--- config.mk ---
export PLATFORM = asap7
export DESIGN_NAME = detector_flancos_multicanal
export DESIGN_NICKNAME = d
export VERILOG_FILES = /design/src/rtl/detector_flancos_pkg.sv /design/src/rtl/detector_flancos_canal.sv /design/src/rtl/detector_flancos_multicanal.sv
export SDC_FILE = /design/constraint.sdc
export NUM_CORES = 1
export LEC_CHECK = 0
export ABC_AREA = 1
export BUFFER_PORTS_ARGS = -buffer_cell BUFx2_ASAP7_75t_R
export CORE_MARGIN = 2
export CORE_UTILIZATION = 50
export CORNER = TC
export CTS_CLUSTER_SIZE = 8
export DETAILED_ROUTE_END_ITERATION = 10
export PLACE_DENSITY = 0.71
export SYNTH_ARGS = -nofsm -noshare
export SYNTH_HDL_FRONTEND = slang
export SYNTH_HIERARCHICAL = 1
export SYNTH_MINIMUM_KEEP_SIZE = 0
export SYNTH_SLANG_ARGS = --single-unit
export TNS_END_PERCENT = 5
--- constraint.sdc ---
# times in ps, capacitances in fF
create_clock -name clk -period 574 [get_ports clk]
set_input_delay 28.7 -clock clk [delete_from_list [all_inputs] [get_ports clk]]
set_output_delay 28.7 -clock clk [all_outputs]
set_load 0.5 [all_outputs]
--- src/rtl/detector_flancos_pkg.sv ---
// Shared mode and state encodings for the multichannel edge detector.
package detector_flancos_pkg;

  localparam int unsigned MODO_W = 2;

  typedef enum logic [MODO_W-1:0] {
    MODO_OFF  = 2'b00,
    MODO_RISE = 2'b01,
    MODO_FALL = 2'b10,
    MODO_BOTH = 2'b11
  } modo_e;

  typedef enum logic {
    ST_ARMADO = 1'b0,
    ST_ESPERA = 1'b1
  } estado_e;

endpackage

--- src/rtl/detector_flancos_canal.sv ---
// One edge-detect channel: synchroniser, edge select, holdoff FSM, sticky flag
// and saturating event counter.
module detector_flancos_canal
  import detector_flancos_pkg::*;
#(
  parameter int unsigned SYNC_STAGES = 2,
  parameter int unsigned HOLDOFF_W   = 8,
  parameter int unsigned CNT_W       = 16
) (
  input  logic                 clk,
  input  logic                 reset,
  input  logic                 entrada,
  input  logic [MODO_W-1:0]    modo,
  input  logic [HOLDOFF_W-1:0] holdoff,
  input  logic                 clear_flags,
  input  logic                 clear_conteo,
  output logic                 disparo_c,
  output logic                 deteccion,
  output logic                 bandera,
  output logic [CNT_W-1:0]     conteo
);

  logic                 s_c;
  logic                 p_q;
  logic                 flanco_c;
  estado_e              estado_q, estado_d;
  logic [HOLDOFF_W-1:0] cnt_q, cnt_d;

  if (SYNC_STAGES == 0) begin : g_sync0
    assign s_c = entrada;
  end else if (SYNC_STAGES == 1) begin : g_sync1
    logic sync_q;
    always_ff @(posedge clk or negedge reset) begin
      if (!reset) sync_q <= 1'b0;
      else        sync_q <= entrada;
    end
    assign s_c = sync_q;
  end else begin : g_syncn
    logic [SYNC_STAGES-1:0] sync_q;
    always_ff @(posedge clk or negedge reset) begin
      if (!reset) sync_q <= '0;
      else        sync_q <= {sync_q[SYNC_STAGES-2:0], entrada};
    end
    assign s_c = sync_q[SYNC_STAGES-1];
  end

  // Previous synchronised sample; resets low so a high input at release reads as a rise.
  always_ff @(posedge clk or negedge reset) begin
    if (!reset) p_q <= 1'b0;
    else        p_q <= s_c;
  end

  always_comb begin
    flanco_c = 1'b0;
    case (modo_e'(modo))
      MODO_RISE: flanco_c = s_c & ~p_q;
      MODO_FALL: flanco_c = ~s_c & p_q;
      MODO_BOTH: flanco_c = s_c ^ p_q;
      default:   flanco_c = 1'b0;
    endcase
  end

  always_ff @(posedge clk or negedge reset) begin
    if (!reset) begin
      estado_q <= ST_ARMADO;
      cnt_q    <= '0;
    end else begin
      estado_q <= estado_d;
      cnt_q    <= cnt_d;
    end
  end

  // Holdoff is latched only on detection; a zero holdoff keeps the channel armed.
  always_comb begin
    estado_d  = estado_q;
    cnt_d     = cnt_q;
    disparo_c = 1'b0;
    case (estado_q)
      ST_ARMADO: begin
        if (flanco_c) begin
          disparo_c = 1'b1;
          if (holdoff != '0) begin
            estado_d = ST_ESPERA;
            cnt_d    = holdoff;
          end
        end
      end
      ST_ESPERA: begin
        if (modo_e'(modo) == MODO_OFF || cnt_q == HOLDOFF_W'(1)) begin
          estado_d = ST_ARMADO;
          cnt_d    = '0;
        end else begin
          cnt_d = cnt_q - HOLDOFF_W'(1);
        end
      end
      default: begin
        estado_d = ST_ARMADO;
        cnt_d    = '0;
      end
    endcase
  end

  // Set beats clear on the flag; clear plus detect on the counter leaves one event.
  always_ff @(posedge clk or negedge reset) begin
    if (!reset) begin
      deteccion <= 1'b0;
      bandera   <= 1'b0;
      conteo    <= '0;
    end else begin
      deteccion <= disparo_c;
      bandera   <= disparo_c | (bandera & ~clear_flags);
      if (clear_conteo)                 conteo <= CNT_W'(disparo_c);
      else if (disparo_c && conteo != '1) conteo <= conteo + CNT_W'(1);
    end
  end

endmodule

--- src/rtl/detector_flancos_multicanal.sv ---
// N-channel edge detector with shared trigger holdoff; one channel instance per input.
module detector_flancos_multicanal
  import detector_flancos_pkg::*;
#(
  parameter int unsigned N_CH        = 4,
  parameter int unsigned SYNC_STAGES = 2,
  parameter int unsigned HOLDOFF_W   = 8,
  parameter int unsigned CNT_W       = 16
) (
  input  logic                    clk,
  input  logic                    reset,
  input  logic [N_CH-1:0]         entrada,
  input  logic [MODO_W*N_CH-1:0]  modo,
  input  logic [HOLDOFF_W-1:0]    holdoff,
  input  logic                    clear_flags,
  input  logic                    clear_conteo,
  output logic [N_CH-1:0]         deteccion,
  output logic [N_CH-1:0]         bandera,
  output logic                    any_deteccion,
  output logic [N_CH*CNT_W-1:0]   conteo
);

  logic [N_CH-1:0] disparo_c;

  for (genvar i = 0; i < N_CH; i++) begin : g_canal
    detector_flancos_canal #(
      .SYNC_STAGES (SYNC_STAGES),
      .HOLDOFF_W   (HOLDOFF_W),
      .CNT_W       (CNT_W)
    ) u_canal (
      .clk          (clk),
      .reset        (reset),
      .entrada      (entrada[i]),
      .modo         (modo[MODO_W*i +: MODO_W]),
      .holdoff      (holdoff),
      .clear_flags  (clear_flags),
      .clear_conteo (clear_conteo),
      .disparo_c    (disparo_c[i]),
      .deteccion    (deteccion[i]),
      .bandera      (bandera[i]),
      .conteo       (conteo[i*CNT_W +: CNT_W])
    );
  end

  // Registered from the same detect terms so it aligns with deteccion.
  always_ff @(posedge clk or negedge reset) begin
    if (!reset) any_deteccion <= 1'b0;
    else        any_deteccion <= |disparo_c;
  end

endmodule

--- asap7_excerpts/config.mk ---
# Some lines of asap7/config.mk
# A value set with ?= is a default, which the design's own settings replace.
export DONT_USE_CELLS          = *x1p*_ASAP7* *xp*_ASAP7*
export DONT_USE_CELLS          += SDF* ICG*
export PLACE_DENSITY ?= 0.60
export MIN_ROUTING_LAYER       ?= M2
export MIN_CLK_ROUTING_LAYER   ?= M4
export MAX_ROUTING_LAYER       ?= M7
--- asap7_excerpts/tech.lef ---
# Some lines of asap7/lef/asap7_tech_1x_201209.lef
LAYER M1
  TYPE ROUTING ;
  DIRECTION VERTICAL ;
  PITCH 0.036 ;
  WIDTH 0.018 ;
END M1
LAYER M2
  TYPE ROUTING ;
  DIRECTION HORIZONTAL ;
  WIDTH 0.018 ;
  PITCH 0.045 0.036 ;
END M2
LAYER M3
  TYPE ROUTING ;
  DIRECTION VERTICAL ;
  PITCH 0.036 ;
  WIDTH 0.018 ;
END M3
LAYER M4
  TYPE ROUTING ;
  DIRECTION HORIZONTAL ;
  PITCH 0.048 ;
  WIDTH 0.024 ;
END M4
LAYER M5
  TYPE ROUTING ;
  DIRECTION VERTICAL ;
  PITCH 0.048 ;
  WIDTH 0.024 ;
END M5
LAYER M6
  TYPE ROUTING ;
  DIRECTION HORIZONTAL ;
  PITCH 0.064 ;
  WIDTH 0.032 ;
END M6
LAYER M7
  TYPE ROUTING ;
  DIRECTION VERTICAL ;
  PITCH 0.064 ;
  WIDTH 0.032 ;
  TYPE ROUTING ;
  DIRECTION VERTICAL ;
END M7
# Some lines of asap7/lef/asap7sc7p5t_28_R_1x_220121a.lef
SITE asap7sc7p5t
  CLASS CORE ;
  SIZE 0.054 BY 0.270 ;
END asap7sc7p5t
--- asap7_excerpts/setRC.tcl ---
# Some lines of asap7/setRC.tcl
# Resistance in kohm and capacitance in fF, per um of wire. Final timing uses extracted values instead.
set_layer_rc -layer M2 -resistance 4.62311E-02 -capacitance 1.84542E-01
set_layer_rc -layer M3 -resistance 3.63251E-02 -capacitance 1.53955E-01
set_layer_rc -layer M4 -resistance 2.03083E-02 -capacitance 1.89434E-01
set_layer_rc -layer M5 -resistance 1.93005E-02 -capacitance 1.71593E-01
set_layer_rc -layer M6 -resistance 1.18619E-02 -capacitance 1.76146E-01
set_layer_rc -layer M7 -resistance 1.25311E-02 -capacitance 1.47030E-01
set_wire_rc -signal -resistance 3.23151E-02 -capacitance 1.73323E-01
set_wire_rc -clock -resistance 5.13971E-02 -capacitance 1.44549E-01
--- asap7_excerpts/cells.lib ---
/* Parts of the Liberty data used for synthesis and timing (excerpt, values as in the source).
   Cells: for some kinds of gate, the type with the most total area after synthesis (run 1). It also
   covers part of the worst setup path after synthesis (run 1). Some of that path's arcs have their
   delay table, with only the index points near the path's slews and loads. Further tables are
   examples, with their first few index points only. Units and nominal conditions, the same in each
   file, are given once. Everything else is left out. */
/* asap7/lib/NLDM/asap7sc7p5t_AO_RVT_TT_nldm_211120.lib.gz */
library (asap7sc7p5t_AO_RVT_TT_nldm_211120) {
  delay_model : table_lookup;
  capacitive_load_unit (1,ff);
  leakage_power_unit : "1pW";
  time_unit : "1ps";
  voltage_unit : "1V";
  input_threshold_pct_fall : 50;
  input_threshold_pct_rise : 50;
  nom_temperature : 25;
  nom_voltage : 0.7;
  output_threshold_pct_fall : 50;
  output_threshold_pct_rise : 50;
  slew_lower_threshold_pct_fall : 10;
  slew_lower_threshold_pct_rise : 10;
  slew_upper_threshold_pct_fall : 90;
  slew_upper_threshold_pct_rise : 90;
  operating_conditions (PVT_0P7V_25C) {
    process : 1;
    temperature : 25;
    voltage : 0.7;
  }
  lu_table_template (delay_template_7x7_x1) {
    variable_1 : input_net_transition;
    variable_2 : total_output_net_capacitance;
  }
  cell (AOI21x1_ASAP7_75t_R) {
    area : 0.11664;
    pin (Y) {
      direction : output;
      function : "(!A1 * !B) + (!A2 * !B)";
      max_capacitance : 23.04;
      timing () {
        related_pin : "A2";
        timing_sense : negative_unate;
        timing_type : combinational;
        cell_rise (delay_template_7x7_x1) {
          index_1 ("5, 10, 20, 40");
          index_2 ("0.36, 0.72");
          values ( \
            "8.81627, 10.2534", \
            "10.205, 11.6247", \
            "12.4691, 14.1163", \
            "15.6743, 17.6764" \
          );
        }
      }
    }
    pin (A1) {
      direction : input;
      capacitance : 1.11252;
      rise_capacitance : 1.09883;
      fall_capacitance : 1.11252;
    }
    pin (A2) {
      direction : input;
      capacitance : 0.963289;
      rise_capacitance : 0.963289;
      fall_capacitance : 0.962465;
    }
    pin (B) {
      direction : input;
      capacitance : 1.13437;
      rise_capacitance : 1.13437;
      fall_capacitance : 1.1324;
    }
  }
}
/* asap7/lib/NLDM/asap7sc7p5t_OA_RVT_TT_nldm_211120.lib.gz */
library (asap7sc7p5t_OA_RVT_TT_nldm_211120) {
  cell (OAI21x1_ASAP7_75t_R) {
    area : 0.11664;
    leakage_power () {
      value : 140.085;
    }
    pin (Y) {
      direction : output;
      function : "(!A1 * !A2) + (!B)";
      max_capacitance : 46.08;
    }
    pin (A1) {
      direction : input;
      capacitance : 1.1124;
      rise_capacitance : 1.1124;
      fall_capacitance : 1.09705;
    }
    pin (A2) {
      direction : input;
      capacitance : 0.952497;
      rise_capacitance : 0.952497;
      fall_capacitance : 0.952422;
    }
    pin (B) {
      direction : input;
      capacitance : 1.25069;
      rise_capacitance : 1.24855;
      fall_capacitance : 1.25069;
    }
  }
}
/* asap7/lib/NLDM/asap7sc7p5t_SEQ_RVT_TT_nldm_220123.lib */
library (asap7sc7p5t_SEQ_RVT_TT_nldm_220123) {
  lu_table_template (delay_template_7x7) {
    variable_1 : input_net_transition;
    variable_2 : total_output_net_capacitance;
  }
  power_lut_template (passive_power_template_7x1) {
    variable_1 : input_transition_time;
  }
  cell (DFFASRHQNx1_ASAP7_75t_R) {
    area : 0.37908;
    leakage_power () {
      value : 288.555;
    }
    pin (QN) {
      direction : output;
      function : "IQN";
      max_capacitance : 46.08;
      timing () {
        related_pin : "CLK";
        timing_sense : non_unate;
        timing_type : rising_edge;
        cell_rise (delay_template_7x7) {
          index_1 ("5, 10");
          index_2 ("2.88, 5.76");
          values ( \
            "65.0016, 79.1087", \
            "66.7304, 80.8384" \
          );
        }
      }
    }
    pin (CLK) {
      direction : input;
      capacitance : 0.462899;
      rise_capacitance : 0.462899;
      fall_capacitance : 0.461096;
      internal_power () {
        when : "(!D * !RESETN * !SETN * !QN)";
        rise_power (passive_power_template_7x1) {
          index_1 ("5, 10, 20");
          values ( \
            "0.267014, 0.264108, 0.259228" \
          );
        }
      }
    }
    pin (D) {
      direction : input;
      capacitance : 0.561679;
      rise_capacitance : 0.561679;
      fall_capacitance : 0.558755;
    }
    pin (RESETN) {
      direction : input;
      capacitance : 0.73979;
      rise_capacitance : 0.73979;
      fall_capacitance : 0.737324;
    }
    pin (SETN) {
      direction : input;
      capacitance : 1.07945;
      rise_capacitance : 1.07724;
      fall_capacitance : 1.07945;
    }
    ff (IQN,IQNN) {
      clear : "!SETN";
      clocked_on : "CLK";
      next_state : "!D";
      preset : "!RESETN";
    }
  }
}
/* asap7/lib/NLDM/asap7sc7p5t_SIMPLE_RVT_TT_nldm_211120.lib.gz */
library (asap7sc7p5t_SIMPLE_RVT_TT_nldm_211120) {
  lu_table_template (delay_template_7x7_x1) {
    variable_1 : input_net_transition;
    variable_2 : total_output_net_capacitance;
  }
  cell (NAND2x1_ASAP7_75t_R) {
    area : 0.08748;
    leakage_power () {
      value : 91.2355;
    }
    pin (Y) {
      direction : output;
      function : "(!A) + (!B)";
      max_capacitance : 46.08;
    }
    pin (A) {
      direction : input;
      capacitance : 0.990183;
      rise_capacitance : 0.990183;
      fall_capacitance : 0.953971;
    }
    pin (B) {
      direction : input;
      capacitance : 0.990331;
      rise_capacitance : 0.988843;
      fall_capacitance : 0.990331;
    }
  }
  cell (NAND2x2_ASAP7_75t_R) {
    area : 0.1458;
    pin (Y) {
      direction : output;
      function : "(!A) + (!B)";
      max_capacitance : 92.16;
      timing () {
        related_pin : "A";
        timing_sense : negative_unate;
        timing_type : combinational;
        cell_rise (delay_template_7x7_x1) {
          index_1 ("20, 40");
          index_2 ("2.88, 5.76");
          values ( \
            "18.69, 24.5359", \
            "25.2834, 32.0861" \
          );
        }
      }
    }
    pin (A) {
      direction : input;
      capacitance : 1.92205;
      rise_capacitance : 1.92205;
      fall_capacitance : 1.84754;
    }
    pin (B) {
      direction : input;
      capacitance : 2.03952;
      rise_capacitance : 2.03814;
      fall_capacitance : 2.03952;
    }
  }
  cell (NOR2x1_ASAP7_75t_R) {
    area : 0.08748;
    pin (Y) {
      direction : output;
      function : "(!A * !B)";
      max_capacitance : 46.08;
      timing () {
        related_pin : "A";
        timing_sense : negative_unate;
        timing_type : combinational;
        cell_fall (delay_template_7x7_x1) {
          index_1 ("40, 80");
          index_2 ("2.88, 5.76, 11.52");
          values ( \
            "28.065, 37.7846, 56.781", \
            "37.7984, 50.833, 71.2877" \
          );
        }
      }
    }
    pin (A) {
      direction : input;
      capacitance : 1.00136;
      rise_capacitance : 0.963743;
      fall_capacitance : 1.00136;
    }
    pin (B) {
      direction : input;
      capacitance : 1.01718;
      rise_capacitance : 1.01718;
      fall_capacitance : 1.01471;
    }
  }
}
* Use of the excerpt's cells after synthesis (run 1) *
instances and area
  cell                           count  area (µm²)
  DFFASRHQNx1                    121    45.869
  NAND2x1                        176    15.396
  OAI21x1                        116    13.530
  NOR2x1                         132    11.547
  AOI21x1                        72     8.398
  NAND2x2                        9      1.312
  types not in the excerpt (20)  368    31.464
  total                          994    127.517

* Cell delays on the worst setup path before layout (run 1) *
Ideal clock, no wire load.

start of the path
  kind = reg2reg
  clock arrival at the launching flip-flop = 0.0 ps

arc by arc
  cell         timing arc  edge in and out  input slew (ps)  fanout  load (fF)  cell delay (ps)
  DFFASRHQNx1  CLK to QN   rise to rise     0.0              4       3.14       64.5
  NOR2x1       A to Y      rise to fall     41.5             2       3.25       29.7
  NAND2x2      B to Y      fall to rise     33.1             5       5.44       26.8
  NOR2x2       A to Y      rise to fall     34.1             4       4.91       24.3
  NAND2x2      A to Y      fall to rise     26.9             3       2.90       21.0
  NAND2x1      B to Y      rise to fall     23.2             5       6.29       28.6
  INVx4        A to Y      fall to rise     47.7             5       4.84       19.8
  NAND2x1      B to Y      rise to fall     22.7             1       0.96       11.6
  AOI21x1      A2 to Y     fall to rise     13.2             1       0.56       11.8

end of the path
  arrival = 238.1 ps
  data required time = 549.1 ps
  setup slack = 311.0 ps

==> flow_summary_export.csv, run 1 <==
group,metric,value,unit
floorplanning,io_pins,97,
hold_path,hold_start,"holdoff[1]",
critical_path,r2r_cells,6,
critical_path,critPathMaxFanout,12,
final_layout,diodes,0,
floorplanning,die_height,20.0,um
final_layout,final_area,149,um2
critical_path,r2r-end,"g_canal[1].u_canal/conteo[4]",
synthesis,synthTopCellsByArea,"DFFASRHQNx1, NAND2x1, OAI21x1",
power_and_ir_drop,power_frac_comb,37.5,%
sta,worst_slack,244,ps
hold_path,hold_path_class,"input pin to flop",
synthesis,synth_warnings,36,
grt,grt_pass1_vias,8128,
synthesis,syn_inst,994,
floorplanning,start_util,51.3,%
final_layout,final_cells,1365,
final_layout,final_nets,1260,
grt,grt_overflow,0,
critical_path,crit_cells,6,
power_and_ir_drop,seqPwrFrac,34.0,%
synthesis,yosysTopAreaCell,"DFFASRHQNx1",
sta,min_period,330,ps
clocking,clock-sinks,121,
routing,drt_first_iter_violations,143,
routing,via_per_inst,6.43,
floorplanning,die_w,20.0,um
routing,drt-total-wl,2450,um
routing,antenna_left,0,
sta,clock_skew,5.18,ps
power_and_ir_drop,p_per_area,6120,nW/um2
placed_design,gp_congestion,0.547,
critical_path,cpPeakStageDelay,97,ps
synthesis,netlist.area_leader.share,36.0,%
sta,clock.fmax,3030,MHz
synthesis,ys.flop_type,"DFFASRHQNx1",
job,cap_violations,0,
routing,wl_m2,940,um
synthesis,ys_seq_area_share,36.0,%
routing,drc,0,
placed_design,dp_cells,1295,
critical_path,critPathBufInv,2,
power_and_ir_drop,intPower,0.562,mW
final_layout,drive_above_1_share,26.4,%
routing,wl_m3,1240,um
placed_design,post-place-ws,242,ps
synthesis,async_reset_ff_share,100,%
sta,rsz0062_at_grt,"false",
critical_path,path_class,"flop to flop",
clocking,h-tree-depth,4,
power_and_ir_drop,swShare,38.3,%
power_and_ir_drop,p_clk_share,28.5,%
placed_design,port_buffers,96,
sta,fin_hold_ws,4.39,ps
critical_path,crit_chain,"INVx2 > AOI21x1 > AOI21x1 > BUFx10 > NAND2x1 > OAI21x1",
synthesis,ys_ff_latch,121,
clocking,insertion_delay,83,ps
clocking,cts_buffers,17,
routing,route.top_layer_used,"M5",
critical_path,critical_path_arrival,404,ps
critical_path,path_delay_family,"compound AO/OA/AOI/OAI gates",
sta,drv_slew,0,
placed_design,dp_hpwl,1890,um
critical_path,slowest_stage,"DFFASRHQNx1",
floorplanning,die_area,399,um2
clocking,clk_path_buf_depth,2,
sta,hold_violations,0,
final_layout,fillCellCount,1426,
critical_path,cpMostUsedCell,"AOI21x1",
power_and_ir_drop,total_power,0.911,mW
placed_design,postPlaceCellArea,141,um2
routing,routed-wl-m4,189,um
power_and_ir_drop,p_leak,107,nW
power_and_ir_drop,power_switching,0.349,mW
critical_path,worstSetupEndpointType,"flop",
sta,worst_pin_slew,247,ps
routing,firstDrtPassIters,3,
synthesis,synth.distinct_cells,26,
synthesis,postSynthAreaPerCell,0.128,um2
hold_path,whs_path_depth,4,
sta,setup_tns,0,ps
clocking,cts_tree,"built",
grt,grt_max_degree,74,
clocking,clk_pin_slew,14,ps
synthesis,syn_area,128,um2
floorplanning,core-area,249,um2
routing,routedWlPerCell,1.79,um
critical_path,start_kind,"flop",
sta,maxSlewHeadroom,22.9,%
routing,vias,8778,
hold_path,hold_end,"g_canal[0].u_canal/cnt_q[1]",
run_status,status,"finished, final reports clean",
critical_path,r2r-start,"g_canal[1].u_canal/estado_q",
final_layout,utilization,59.9,%
clocking,postCtsSetupBuffers,0,
clocking,cts_root_buf,"BUFx4",
grt,grt_pass1_wl,4000,um
final_layout,areaGrowthSynthToFinish,16.8,%
sta,final-setup-viol-count,0,
critical_path,crit_required,648,ps
grt,grt_use_total,7.48,%
critical_path,ff2ff_setup_slack,244,ps
floorplanning,rows,58,
power_and_ir_drop,ir_drop,2.98,mV
sta,period_share,57.5,%
==> layout make-up <==
cell class	instances	area, um2	share of cell area [%]
multi-input combinational	703	72.6	48.8
sequential	121	45.9	30.8
tie	121	5.29	3.55
timing repair buffer	139	10.7	7.18
clock buffer	26	4.43	2.98
tap	116	3.38	2.27
clock inverter	6	0.467	0.313
inverter	133	6.17	4.14
==> layout by cell type, fill, tap and decap left out, types with 16 or more instances in the layout <==
master and count:
BUFx10 19, TIEHIx1 121, AOI21x1 72, AOI22x1 16, NAND2x1 176, AND2x2 88
DFFASRHQNx1 121, NOR2x1 132, OAI21x1 116, AO21x1 16, BUFx2 138, INVx1 117
NAND3x1 16
==> sequential cells by signal, summed over array words and instances, names as in the netlist <==
name	count
g_canal.u_canal/bandera	4
g_canal.u_canal/estado_q	4
g_canal.u_canal/p_q	4
any_deteccion	1
g_canal.u_canal/conteo	64
g_canal.u_canal/cnt_q	32
g_canal.u_canal/deteccion	4
g_canal.u_canal/g_syncn.sync_q	8
==> power groups by stage <==
| stage | combinational, mW | sequential [mW] | clock (mW) |
|---|---|---|---|
| 2_1_floorplan | 0.321 | 0.291 | 0 |
| 4_1_cts | 0.343 | 0.310 | 0.262 |
| 3_3_place_gp | 0.333 | 0.314 | 0 |
| 3_5_place_dp | 0.338 | 0.314 | 0 |
| 6_report | 0.342 | 0.310 | 0.260 |
| 5_1_grt | 0.359 | 0.315 | 0.272 |
==> how the worst max path moves through the flow <==
stage | startpoint | end
6_report | g_canal[1].u_canal/estado_q | g_canal[1].u_canal/conteo[4]
5_1_grt | g_canal[1].u_canal/estado_q | g_canal[1].u_canal/conteo[6]
4_1_cts | g_canal[1].u_canal/estado_q | g_canal[1].u_canal/conteo[2]
3_5_place_dp | g_canal[0].u_canal/estado_q | g_canal[0].u_canal/conteo[3]
3_3_place_gp | g_canal[1].u_canal/estado_q | g_canal[1].u_canal/conteo[6]
2_1_floorplan | g_canal[1].u_canal/conteo[2] | g_canal[1].u_canal/conteo[15]
==> what timing repair did <==
item | 4_1_cts | 5_1_grt
hold buffers | 37 | 1
resized for setup | 0 | 0
hold endpoints to repair | 85 | 1
==> metal layers <==
layer | GRT usage (%) | up-vias
M7 | 0 | -
M6 | 0 | 0
M5 | 1.91 | 0
M4 | 2.39 | 73
M3 | 15.5 | 354
M2 | 16.6 | 4881
M1 | - | 3470
==> cells in the mapped netlist, types with 5 or more instances <==
cell type	number
XNOR2x2	12
NOR2x2	10
INVx2	12
BUFx2	20
NAND3x1	16
AO21x1	16
NAND2x2	9
AOI21x1	72
TIEHIx1	5
NAND2x1	176
NOR2x1	132
AND3x1	8
XOR2x2	12
INVx1	117
DFFASRHQNx1	121
AND2x2	88
OAI21x1	116
AOI22x1	16
BUFx3	8
==> worst reg2reg max path, stage delays in order (launching register included) <==
cell,delay [ps]
DFFASRHQNx1,97
INVx2,29
AOI21x1,50
AOI21x1,62
BUFx10,52
NAND2x1,20
OAI21x1,13
==> cells by family after synthesis <==
| kind of cell | synth area share [%] |
|---|---|
| AO/OA/AOI/OAI | 21.2 |
| XOR/XNOR | 3.02 |
| buffers and inverters | 6.89 |
| flip-flops | 36.0 |
| other | 0.172 |
| AND/OR/NAND/NOR | 32.8 |
Note: power is estimated with default switching activity, not from simulation.
==> run 2, diff against run 1 <==
Clock period 574 ps to 340 ps, I/O delays scaled along.
==> flow_summary_export.csv, run 2 (synthesis gave the netlist of run 1 again) <==
group,metric,value,unit
routing,drt_first_iter_violations,185,
grt,grt_overflow,0,
floorplanning,die_area,399,um2
clocking,cts_buffers,17,
clocking,insertion_delay,87,ps
power_and_ir_drop,p_per_area,10400,nW/um2
routing,firstDrtPassIters,4,
final_layout,mostFrequentLayoutCell,"NAND2x1",
sta,fin_hold_ws,1.91,ps
final_layout,layout_common_cells,"NAND2x1, BUFx2, NOR2x1",
clocking,cts.repair.resized,0,
sta,min_period,294,ps
hold_path,hold_path_class,"input pin to flop",
sta,worst_slack,45.8,ps
sta,period_share,86.5,%
clocking,clk_pin_slew,15,ps
sta,setup_tns,0,ps
clocking,cts_root_buf,"BUFx4",
sta,drv_slew,0,
sta,hold_violations,0,
final_layout,final_cells,1407,
clocking,clk_path_buf_depth,2,
critical_path,critical_path_arrival,371,ps
critical_path,worstSetupEndpointType,"flop",
placed_design,postPlaceCellArea,143,um2
clocking,ctsHoldBuffers,57,
floorplanning,io_pins,97,
clocking,postCtsSetupBuffers,0,
routing,drc,0,
power_and_ir_drop,p_leak,110,nW
final_layout,diodes,0,
sta,clock.fmax,3400,MHz
final_layout,reg_top3,"g_canal.u_canal/conteo x64, g_canal.u_canal/cnt_q x32, g_canal.u_canal/g_syncn.sync_q x8",
final_layout,final_nets,1302,
floorplanning,die_w,20.0,um
final_layout,final_area,152,um2
grt,grt_use_total,7.70,%
final_layout,largest_reg_flops,64,
final_layout,drive_above_1_share,28.8,%
sta,final-setup-viol-count,0,
routing,drt-total-wl,2500,um
final_layout,regMostFlops,"g_canal.u_canal/conteo",
grt,grt_pass1_wl,4130,um
critical_path,crit_required,417,ps
placed_design,dp_hpwl,1890,um
floorplanning,core-area,249,um2
placed_design,port_buffers,96,
power_and_ir_drop,total_power,1.58,mW
sta,clock_skew,8.68,ps
clocking,cts_tree,"built",
grt,grt_pass1_vias,8401,
sta,maxSlewHeadroom,49.5,%
critical_path,critPathMaxFanout,20,
placed_design,post-place-ws,53.3,ps
critical_path,start_kind,"flop",
sta,worst_pin_slew,162,ps
grt,grt_max_degree,54,
power_and_ir_drop,ir_drop,5.19,mV
clocking,h-tree-depth,4,
routing,routedWlPerCell,1.78,um
routing,vias,8953,
job,cap_violations,0,
floorplanning,die_height,20.0,um
sta,rsz0062_at_grt,"false",
final_layout,utilization,61.2,%
routing,via_per_inst,6.36,
floorplanning,start_util,51.3,%
critical_path,path_class,"flop to flop",
final_layout,areaGrowthSynthToFinish,19.3,%
floorplanning,rows,58,
routing,antenna_left,0,
clocking,clock-sinks,121,
placed_design,dp_cells,1315,
run_status,status,"finished, final reports clean",
placed_design,gp_congestion,0.548,
## run 2: cell types whose count changed in the layout (fill, tap and decap cells not counted), sizes merged
| cell | delta |
|---|---|
| INV | +3 |
| BUF | +39 |
## run 2: metal layers
| metal | routed length (um) | up-vias | GRT usage, % | part of all wire (%) |
|---|---|---|---|---|
| M1 | - | 3554 | - | - |
| M4 | 207 | 75 | 2.59 | 8.3 |
| M5 | 67 | 0 | 1.75 | 2.7 |
| M3 | 1250 | 358 | 15.6 | 50 |
| M2 | 971 | 4966 | 17.6 | 39 |
| M7 | 0 | - | 0 | 0 |
| M6 | 0 | 0 | 0 | 0 |
## run 2: path summary, 6_finish.rpt
path	from	end	slack [ps]	depth (start not counted)
max in group asynchronous	reset	g_canal[0].u_canal/cnt_q[5]	268	5
max reg2reg	g_canal[0].u_canal/conteo[2]	g_canal[0].u_canal/conteo[12]	46	8
max	g_canal[0].u_canal/conteo[2]	g_canal[0].u_canal/conteo[12]	46	8
min in group asynchronous	reset	g_canal[3].u_canal/cnt_q[4]	5	5
min	holdoff[4]	g_canal[0].u_canal/cnt_q[4]	2	5
min reg2reg	g_canal[3].u_canal/g_syncn.sync_q[0]	g_canal[3].u_canal/g_syncn.sync_q[1]	47	1
## run 2: final cells by class
| class | instances | area, um2 |
|---|---|---|
| inverters | 133 | 6.17 |
| repair buffers | 181 | 13.6 |
| multi-input cells | 703 | 72.6 |
| tie cells | 121 | 5.29 |
| well taps | 116 | 3.38 |
| clock inverters | 9 | 0.729 |
| fillers | 1423 | 96.5 |
| flip-flops and latches | 121 | 45.9 |
| clock buffers | 23 | 4.40 |
## run 2: critical path, stage by stage (launching register included)
cell and delay, ps:
DFFASRHQNx1 71, NOR2x1 31, NAND2x2 28, NOR2x2 26, NAND2x2 22, AOI21x1 11
BUFx3 44, NAND2x1 27, OAI21x1 14
## run 2: report_power, final
group / internal (mW) / switching, mW / total [mW]
clock network: 0.276 / 0.186 / 0.462
logic: 0.277 / 0.328 / 0.604
registers: 0.418 / 0.0916 / 0.510
total: 0.970 / 0.606 / 1.58
==> run 3, diff against run 2 <==
Clock period 340 ps to 320 ps, I/O delays scaled along.
==> flow_summary_export.csv, run 3 (synthesis gave the netlist of run 1 again) <==
group,metric,value,unit
run_status,status,"finished, final reports clean",
final_layout,mostFrequentLayoutCell,"NAND2x1",
clocking,cts_root_buf,"BUFx4",
clocking,cts_tree,"built",
final_layout,fillCellCount,1465,
grt,grt_pass1_wl,4210,um
sta,period_share,89.7,%
routing,routedWlPerCell,1.80,um
sta,drv_slew,0,
power_and_ir_drop,p_leak,110,nW
final_layout,areaGrowthSynthToFinish,19.4,%
clocking,clk_path_buf_depth,2,
placed_design,port_buffers,96,
clocking,postCtsSetupBuffers,0,
final_layout,regMostFlops,"g_canal.u_canal/conteo",
power_and_ir_drop,power_frac_comb,39.0,%
floorplanning,die_area,399,um2
critical_path,crit_cells,8,
clocking,h-tree-depth,4,
grt,grt_pass1_vias,8488,
sta,clock_skew,5.86,ps
placed_design,dp_hpwl,1910,um
clocking,cts_buffers,17,
power_and_ir_drop,intPower,1.00,mW
clocking,ctsHoldBuffers,60,
floorplanning,die_w,20.0,um
sta,final-setup-viol-count,0,
sta,hold_violations,0,
final_layout,reg_top3,"g_canal.u_canal/conteo x64, g_canal.u_canal/cnt_q x32, g_canal.u_canal/g_syncn.sync_q x8",
routing,via_per_inst,6.35,
final_layout,diodes,0,
routing,drt_first_iter_violations,170,
critical_path,cpPeakStageDelay,71,ps
clocking,insertion_delay,84,ps
critical_path,slowest_stage,"DFFASRHQNx1",
critical_path,critPathBufInv,1,
floorplanning,start_util,51.3,%
final_layout,largest_reg_flops,64,
hold_path,whs_path_depth,4,
critical_path,r2r_cells,8,
critical_path,cpMostUsedCell,"NAND2x2",
grt,grt_util_m2,17.6,%
routing,drt-total-wl,2540,um
critical_path,path_delay_family,"simple AND/OR/NAND/NOR gates",
critical_path,crit_chain,"NOR2x1 > NAND2x2 > NOR2x2 > NAND2x2 > AOI21x1 > BUFx3 > NAND2x1 > OAI21x1",
power_and_ir_drop,p_clk_share,28.2,%
routing,wl_m3,1290,um
critical_path,critPathMaxFanout,16,
placed_design,gp_congestion,0.548,
power_and_ir_drop,p_per_area,10900,nW/um2
routing,drc,0,
clocking,clock-sinks,121,
sta,clock.fmax,3480,MHz
routing,antenna_left,0,
sta,rsz0062_at_grt,"false",
critical_path,worstSetupEndpointType,"flop",
critical_path,path_class,"flop to flop",
grt,grt_overflow,0,
final_layout,layout_common_cells,"NAND2x1, BUFx2, NOR2x1",
critical_path,crit_required,396,ps
grt,use_m3,16.1,%
floorplanning,rows,58,
routing,vias,8947,
final_layout,utilization,61.2,%
floorplanning,die_height,20.0,um
critical_path,critical_path_arrival,363,ps
sta,setup_tns,0,ps
hold_path,hold_path_class,"input pin to flop",
grt,grt_use_total,7.82,%
final_layout,final_nets,1305,
routing,routed-wl-m4,204,um
sta,maxSlewHeadroom,50.6,%
sta,min_period,287,ps
critical_path,start_kind,"flop",
power_and_ir_drop,ir_drop,5.18,mV
final_layout,drive_above_1_share,29.0,%
grt,top_usage_layer,"M2",
power_and_ir_drop,seqPwrFrac,32.8,%
power_and_ir_drop,power_switching,0.650,mW
sta,worst_pin_slew,158,ps
floorplanning,io_pins,97,
power_and_ir_drop,swShare,39.3,%
grt,use_m4,2.67,%
routing,firstDrtPassIters,4,
job,cap_violations,0,
grt,grt_max_degree,65,
routing,wl_m2,980,um
clocking,clk_pin_slew,15,ps
floorplanning,core-area,249,um2
-- run 3: cell types whose count changed in the layout (fill, tap and decap cells not counted), sizes merged --
cell / change
INV: +1
BUF: +2
-- run 3: routing by layer --
| metal | part of all wire [%] | vias up |
|---|---|---|
| M7 | 0 | - |
| M6 | 0 | 0 |
| M5 | 2.5 | 0 |
| M4 | 8.0 | 71 |
| M3 | 51 | 361 |
| M2 | 39 | 4955 |
| M1 | - | 3560 |
-- run 3: power groups by stage --
stage	sequential, mW	combinational, mW	clock [mW]
6_report	0.542	0.646	0.466
5_1_grt	0.551	0.680	0.486
4_1_cts	0.543	0.648	0.469
3_5_place_dp	0.549	0.633	0
3_3_place_gp	0.549	0.626	0
2_1_floorplan	0.521	0.576	0
-- run 3: worst register-to-register path, stage delays in order, from the launching register on --
cell and delay (ps):
DFFASRHQNx1 71, NOR2x1 31, NAND2x2 28, NOR2x2 26, NAND2x2 23, AOI21x1 15
BUFx3 43, NAND2x1 29, OAI21x1 13
-- run 3: through the flow --
stage / hold slack [ps] / area, um2 / power, mW / setup WS (ps) / cells
final: 3.52 / 152 / 1.65 / 32.9 / 1410
after CTS: 0.0163 / 152 / 1.66 / 35.4 / 1408
after global routing: 0.237 / 152 / 1.72 / 19.7 / 1410
after floorplan: -5.16 / 133 / 1.10 / 57.0 / 1110
after detailed placement: 21.5 / 143 / 1.18 / 37.3 / 1316
after global placement: 21.6 / 143 / 1.18 / 40.6 / 1316
-- run 3: cell type report --
type / count / area [um2] / area share [%]
multi-input cells: 703 / 72.6 / 47.7
flip-flops and latches: 121 / 45.9 / 30.1
repair buffers: 184 / 14.1 / 9.25
inverters: 133 / 6.17 / 4.05
tie cells: 121 / 5.29 / 3.48
clock buffers: 22 / 3.97 / 2.61
well taps: 116 / 3.38 / 2.22
clock inverters: 10 / 0.831 / 0.546
-- run 3: worst paths after layout --
| check | to | startpoint | slack (ps) |
|---|---|---|---|
| max in group asynchronous | g_canal[0].u_canal/conteo[12] | reset | 241 |
| hold / removal | g_canal[0].u_canal/deteccion | modo[1] | 4 |
| setup / recovery | g_canal[3].u_canal/conteo[14] | g_canal[3].u_canal/conteo[2] | 33 |
| setup reg to reg | g_canal[3].u_canal/conteo[14] | g_canal[3].u_canal/conteo[2] | 33 |
| hold reg to reg | g_canal[1].u_canal/g_syncn.sync_q[1] | g_canal[1].u_canal/g_syncn.sync_q[0] | 43 |
| min in group asynchronous | g_canal[1].u_canal/conteo[7] | reset | 11 |
